--- src/rtl/reg_seq_ctrl.sv ---
// Command sequencer in front of the 4-entry register bank: runs LOAD/MOV/ADD/OUT
// as a multi-cycle Moore FSM and drives the bank's thermometer-coded selects.
module reg_seq_ctrl #(
  parameter int WIDTH = 16,
  parameter int SEL_W = 6
) (
  input  logic             clk,
  input  logic             reset,
  input  logic             i_cmd_valid,
  output logic             o_cmd_ready,
  input  logic [1:0]       i_cmd_op,
  input  logic [1:0]       i_cmd_dst,
  input  logic [1:0]       i_cmd_src_a,
  input  logic [1:0]       i_cmd_src_b,
  input  logic [WIDTH-1:0] i_cmd_imm,
  output logic [SEL_W-1:0] o_bank_en,
  output logic [SEL_W-1:0] o_bank_out,
  output logic [WIDTH-1:0] o_bank_wdata,
  input  logic [WIDTH-1:0] i_bank_rdata,
  output logic             o_res_valid,
  output logic [WIDTH-1:0] o_res_data,
  input  logic             i_res_ready,
  output logic             o_ovf
);

  typedef enum logic [2:0] {IDLE, RD_A, RD_B, WR, RESULT} state_t;

  localparam logic [1:0] OP_LOAD = 2'd0;
  localparam logic [1:0] OP_MOV  = 2'd1;
  localparam logic [1:0] OP_ADD  = 2'd2;

  localparam logic [SEL_W-1:0] SEL_IDLE = '1;

  state_t           r_state;
  state_t           w_nextState;
  logic [1:0]       r_op;
  logic [1:0]       r_dst;
  logic [1:0]       r_srcA;
  logic [1:0]       r_srcB;
  logic [WIDTH-1:0] r_opa;
  logic [WIDTH-1:0] r_wdata;
  logic [WIDTH-1:0] r_resData;
  logic             r_ovf;
  logic [WIDTH:0]   w_sum;

  // Index n selects with n low ones; all-ones is reserved as the idle code.
  function automatic logic [SEL_W-1:0] selCode(input logic [1:0] idx);
    logic [SEL_W-1:0] code;
    code = '0;
    for (int k = 0; k < 3; k++) begin
      if (k < int'(idx)) code[k] = 1'b1;
    end
    return code;
  endfunction

  assign w_sum = {1'b0, r_opa} + {1'b0, i_bank_rdata};

  always_ff @(posedge clk or posedge reset) begin
    if (reset) r_state <= IDLE;
    else       r_state <= w_nextState;
  end

  always_comb begin
    w_nextState = r_state;
    o_cmd_ready = 1'b0;
    o_res_valid = 1'b0;
    o_bank_en   = SEL_IDLE;
    o_bank_out  = SEL_IDLE;
    case (r_state)
      IDLE: begin
        o_cmd_ready = 1'b1;
        if (i_cmd_valid) w_nextState = (i_cmd_op == OP_LOAD) ? WR : RD_A;
      end
      RD_A: begin
        o_bank_out = selCode(r_srcA);
        if (r_op == OP_MOV)      w_nextState = WR;
        else if (r_op == OP_ADD) w_nextState = RD_B;
        else                     w_nextState = RESULT;
      end
      RD_B: begin
        o_bank_out  = selCode(r_srcB);
        w_nextState = WR;
      end
      WR: begin
        o_bank_en   = selCode(r_dst);
        w_nextState = IDLE;
      end
      RESULT: begin
        o_res_valid = 1'b1;
        if (i_res_ready) w_nextState = IDLE;
      end
      default: w_nextState = IDLE;
    endcase
  end

  // Write data is loaded on the edge that enters WR, so it is settled for the whole WR cycle.
  always_ff @(posedge clk or posedge reset) begin
    if (reset) begin
      r_op      <= '0;
      r_dst     <= '0;
      r_srcA    <= '0;
      r_srcB    <= '0;
      r_opa     <= '0;
      r_wdata   <= '0;
      r_resData <= '0;
      r_ovf     <= 1'b0;
    end else begin
      case (r_state)
        IDLE: begin
          if (i_cmd_valid) begin
            r_op   <= i_cmd_op;
            r_dst  <= i_cmd_dst;
            r_srcA <= i_cmd_src_a;
            r_srcB <= i_cmd_src_b;
            if (i_cmd_op == OP_LOAD) r_wdata <= i_cmd_imm;
          end
        end
        RD_A: begin
          r_opa <= i_bank_rdata;
          if (r_op == OP_MOV) r_wdata <= i_bank_rdata;
          if (r_op != OP_MOV && r_op != OP_ADD) r_resData <= i_bank_rdata;
        end
        RD_B: begin
          r_opa   <= w_sum[WIDTH-1:0];
          r_wdata <= w_sum[WIDTH-1:0];
          r_ovf   <= w_sum[WIDTH];
        end
        default: ;
      endcase
    end
  end

  assign o_bank_wdata = r_wdata;
  assign o_res_data   = r_resData;
  assign o_ovf        = r_ovf;

endmodule

--- config.mk ---
export PLATFORM = ihp-sg13g2
export DESIGN_NAME = reg_seq_ctrl
export DESIGN_NICKNAME = d
export VERILOG_FILES = /design/src/rtl/reg_seq_ctrl.sv
export SDC_FILE = /design/constraint.sdc
export NUM_CORES = 1
export LEC_CHECK = 0
export ABC_AREA = 1
export BUFFER_PORTS_ARGS = -buffer_cell sg13g2_buf_2
export CORE_MARGIN = 20
export CORE_UTILIZATION = 54
export DETAILED_ROUTE_END_ITERATION = 7
export PLACE_DENSITY = 0.82
export SLEW_MARGIN = 20
export SYNTH_ARGS = -nofsm -noshare
export SYNTH_HDL_FRONTEND = slang
export SYNTH_SLANG_ARGS = --single-unit
--- constraint.sdc ---
create_clock -name clk -period 2.1 [get_ports clk]
set_clock_uncertainty 0.05 [all_clocks]
set_input_delay 0.105 -clock clk [delete_from_list [all_inputs] [get_ports clk]]
set_output_delay 0.105 -clock clk [all_outputs]
set_load 0.02 [all_outputs]
==> results.sh <==
export IMPL_grt_pass1_vias=3375
export IMPL_rows=27
export IMPL_gp_congestion=0.5629
export IMPL_antenna_found_initial=0
export IMPL_synth_area_leaders="dfrbpq_1, nand2_1, inv_1"
export IMPL_cts_buffers=17
export IMPL_drc=0
export IMPL_syn_area_um2=5989
export IMPL_clock_latency_ps=330
export IMPL_switchingPower_w=0.001976
export IMPL_cap_violations=0
export IMPL_drv_slew=0
export IMPL_fill_cells=472
export IMPL_finalCritPeriodShare=0.9432
export IMPL_violations="max-fanout violations"
export IMPL_cts_sinks=60
export IMPL_ys_warnings_count=1
export IMPL_p_sw_frac=0.3339
export IMPL_cp_start_kind="flop"
export IMPL_dominantRegCellSynth="dfrbpq_1"
export IMPL_pwr_share_seq=0.434
export IMPL_drive_above_1_share=0.2175
export IMPL_synth_xor_area_frac=0.007272
export IMPL_end_kind="flop"
export IMPL_grt_max_degree=17
export IMPL_hold_class="input pin to asynchronous set/reset pin"
export IMPL_drt_initial_drc_count=195
export IMPL_core_um2=10730
export IMPL_avgRoutedWirePerCell_um=23.90
export IMPL_ant_nets=0
export IMPL_ys_seq_area_frac=0.4908
export IMPL_initial_core_util=0.5583
export IMPL_p_clk_frac=0.153
export IMPL_fin_setup_tns_ps=0
export IMPL_drv_fanout=1
export IMPL_timing_rr_end="o_bank_wdata[2]"
export IMPL_dpl_worst_slack_ps=230.7
export IMPL_cp_startpoint="r_state[0]"
export IMPL_numPortBuffers=90
export IMPL_relSlewSlack=0.8662
export IMPL_cts_setup_buffers=0
export IMPL_synth_top_area_frac=0.4908
export IMPL_synth_area_leader_cell="dfrbpq_1"
export IMPL_crit_required_ps=2250
export IMPL_critPathCapture="o_bank_wdata[2]"
export IMPL_fmax_mhz=504.9
export IMPL_tightestPinTransition_ps=335.6
export IMPL_setup_viol=0
export IMPL_die_y_um=145.3
export IMPL_clk_pin_slew_ps=30
export IMPL_muxShareOfSynthArea=0.04545
export IMPL_dr_pass1_iters=4
export IMPL_rsz0062_at_grt="no"
export IMPL_syn2layout_area_growth_pct=33.96
export IMPL_powerDensity_nw_per_um2=737.6
export IMPL_r2r_slack_ps=120
export IMPL_power_frac_comb=0.413
export IMPL_vias=3316
export IMPL_grtUsageTotal=0.08934
export IMPL_synth_area_per_cell_um2=14.83
export IMPL_leakagePower_nw=233.6
export IMPL_htree_levels=4
export IMPL_synth_compound_area_share=0.1695
export IMPL_diodes=0
export IMPL_taps=0
export IMPL_dieArea_um2=21120
export IMPL_finalWirelength_mm=13.62
export IMPL_grt_pass1_wl_mm=21.42
export IMPL_yosysMostFrequentCell="nand2_1"
export IMPL_synth_top_cells_by_count="nand2_1, dfrbpq_1, inv_1, a21oi_1"
export IMPL_syn_nets=448
export IMPL_worstSetupPathType="flop to flop"
export IMPL_r2r_start="r_state[0]"
export IMPL_postSynthRegisterBits=60
export IMPL_outcome="complete, but fails checks"
export IMPL_min_period_ps=1981
export IMPL_tritoncts="built"
export IMPL_hpwl_mm=10.29
export IMPL_max_vdd_ir_drop_mv=8.192
export IMPL_p_int_w=0.003941
export IMPL_hold_viol_final=0
export IMPL_crit_fanout=8
export IMPL_fin_ws_ps=119.2
export IMPL_ios=91
export IMPL_crit_arrival_ps=2130
export IMPL_synth_comb_area_leader="simple AND/OR/NAND/NOR gates"
export IMPL_via_per_inst=5.818
export IMPL_syn_inst=404
export IMPL_synth_distinct_cells=23
export IMPL_grt_overflow_total=0
export IMPL_die_w_um=145.3
export IMPL_cts_path_max_buffers=2
export IMPL_final_nets=612
export IMPL_synthSimpleGateAreaFrac=0.2078
export IMPL_hold_slack_ps=57.16
export IMPL_root_buffer="buf_4"
export IMPL_r2r_worst_path_cells=11
## power by group through the flow
stage                     Sequential (W)  Combinational (W)  Clock [W]
after floorplan                  0.00271            0.00142          0
after global placement           0.00257            0.00226          0
after detailed placement         0.00258            0.00234          0
after CTS                        0.00257            0.00243   0.000923
after global routing             0.00262            0.00268   0.000974
final                            0.00257            0.00244   0.000908
## how the worst min path moves through the flow
| stage | startpoint | endpoint | slack [ps] | cells after the start |
|---|---|---|---|---|
| after floorplan | i_cmd_dst[0] | r_dst[0] | 170 | 2 |
| after global placement | o_res_data[6] | o_res_data[6] | 230 | 2 |
| after detailed placement | o_res_data[4] | o_res_data[4] | 230 | 2 |
| after CTS | reset | r_opa[1] | 40 | 2 |
| after global routing | reset | r_opa[3] | 50 | 2 |
| final | reset | r_opa[1] | 60 | 2 |
## routing by layer
layer / part of all wire / up-vias / wire length, um / GRT usage
Metal5: 0.0010 / - / 14 / 0
Metal4: 0.033 / 2 / 447 / 0
Metal3: 0.44 / 75 / 5997 / 0.1363
Metal2: 0.53 / 1507 / 7162 / 0.2332
Metal1: - / 1732 / - / -
## sequential cells by signal, indices dropped and copies added, names as in the netlist
name,flops
o_bank_wdata,16
o_ovf,1
r_opa,16
r_op,2
r_state,3
r_srcB,2
r_srcA,2
r_dst,2
o_res_data,16
## layout make-up
class	count	area, um2	share of cell area
repair buffers	165	1765	0.2200
clock inverters	4	21.77	0.002714
inverters	60	328.4	0.04093
flip-flops and latches	60	2939	0.3664
clock buffers	17	391.9	0.04885
multi-input cells	264	2576	0.3211
## logic make-up after synthesis
group,count (synthesis)
compound gates,97
xor+xnor,3
buf+inv,80
flops,60
mux,15
simple gates,149
## cell usage in the layout, fill, tap and decap left out, drive strengths merged
| cell | synthesis | final |
|---|---|---|
| o21ai | 22 | 22 |
| nand3b | 5 | 5 |
| and3 | 2 | 2 |
| nor2b | 8 | 8 |
| nand2 | 76 | 76 |
| nand2b | 6 | 6 |
| buf | 20 | 138 |
| and2 | 1 | 1 |
| mux2 | 15 | 15 |
| a221oi | 15 | 15 |
| a22oi | 26 | 26 |
| nor2 | 26 | 26 |
| a21oi | 32 | 32 |
| xnor2 | 2 | 2 |
| xor2 | 1 | 1 |
| nand3 | 23 | 23 |
| dlygate4sd3 | 0 | 44 |
| a21o | 2 | 2 |
| dfrbpq | 60 | 60 |
| nor3 | 2 | 2 |
| inv | 60 | 64 |
## repair_timing
action                                 4_1_cts  5_1_grt
endpoints found under the hold margin       59        0
hold buffers                                44        0
resized for setup                            0        0
## metrics by stage
step                instance area (um2)  power, W  utilization  std cells
floorplan                          5989  0.004133            -        404
global placement                   6891  0.004822       0.6423        505
detailed placement                 6891  0.004920       0.6423        505
CTS                                8023  0.005924       0.7478        570
global route                       8023  0.006271       0.7478        570
finish                             8023  0.005918       0.7478        570
## critical path, stage by stage, from the launching register on
cell	delay (ps)
dfrbpq_1	210
inv_1	70
nor3_1	160
inv_1	80
o21ai_1	130
inv_1	50
nand2_1	150
buf_2	180
buf_1	200
a221oi_1	70
dlygate4sd3_1	410
a22oi_1	90
No activity file was read; power rests on OpenSTA's default activity.
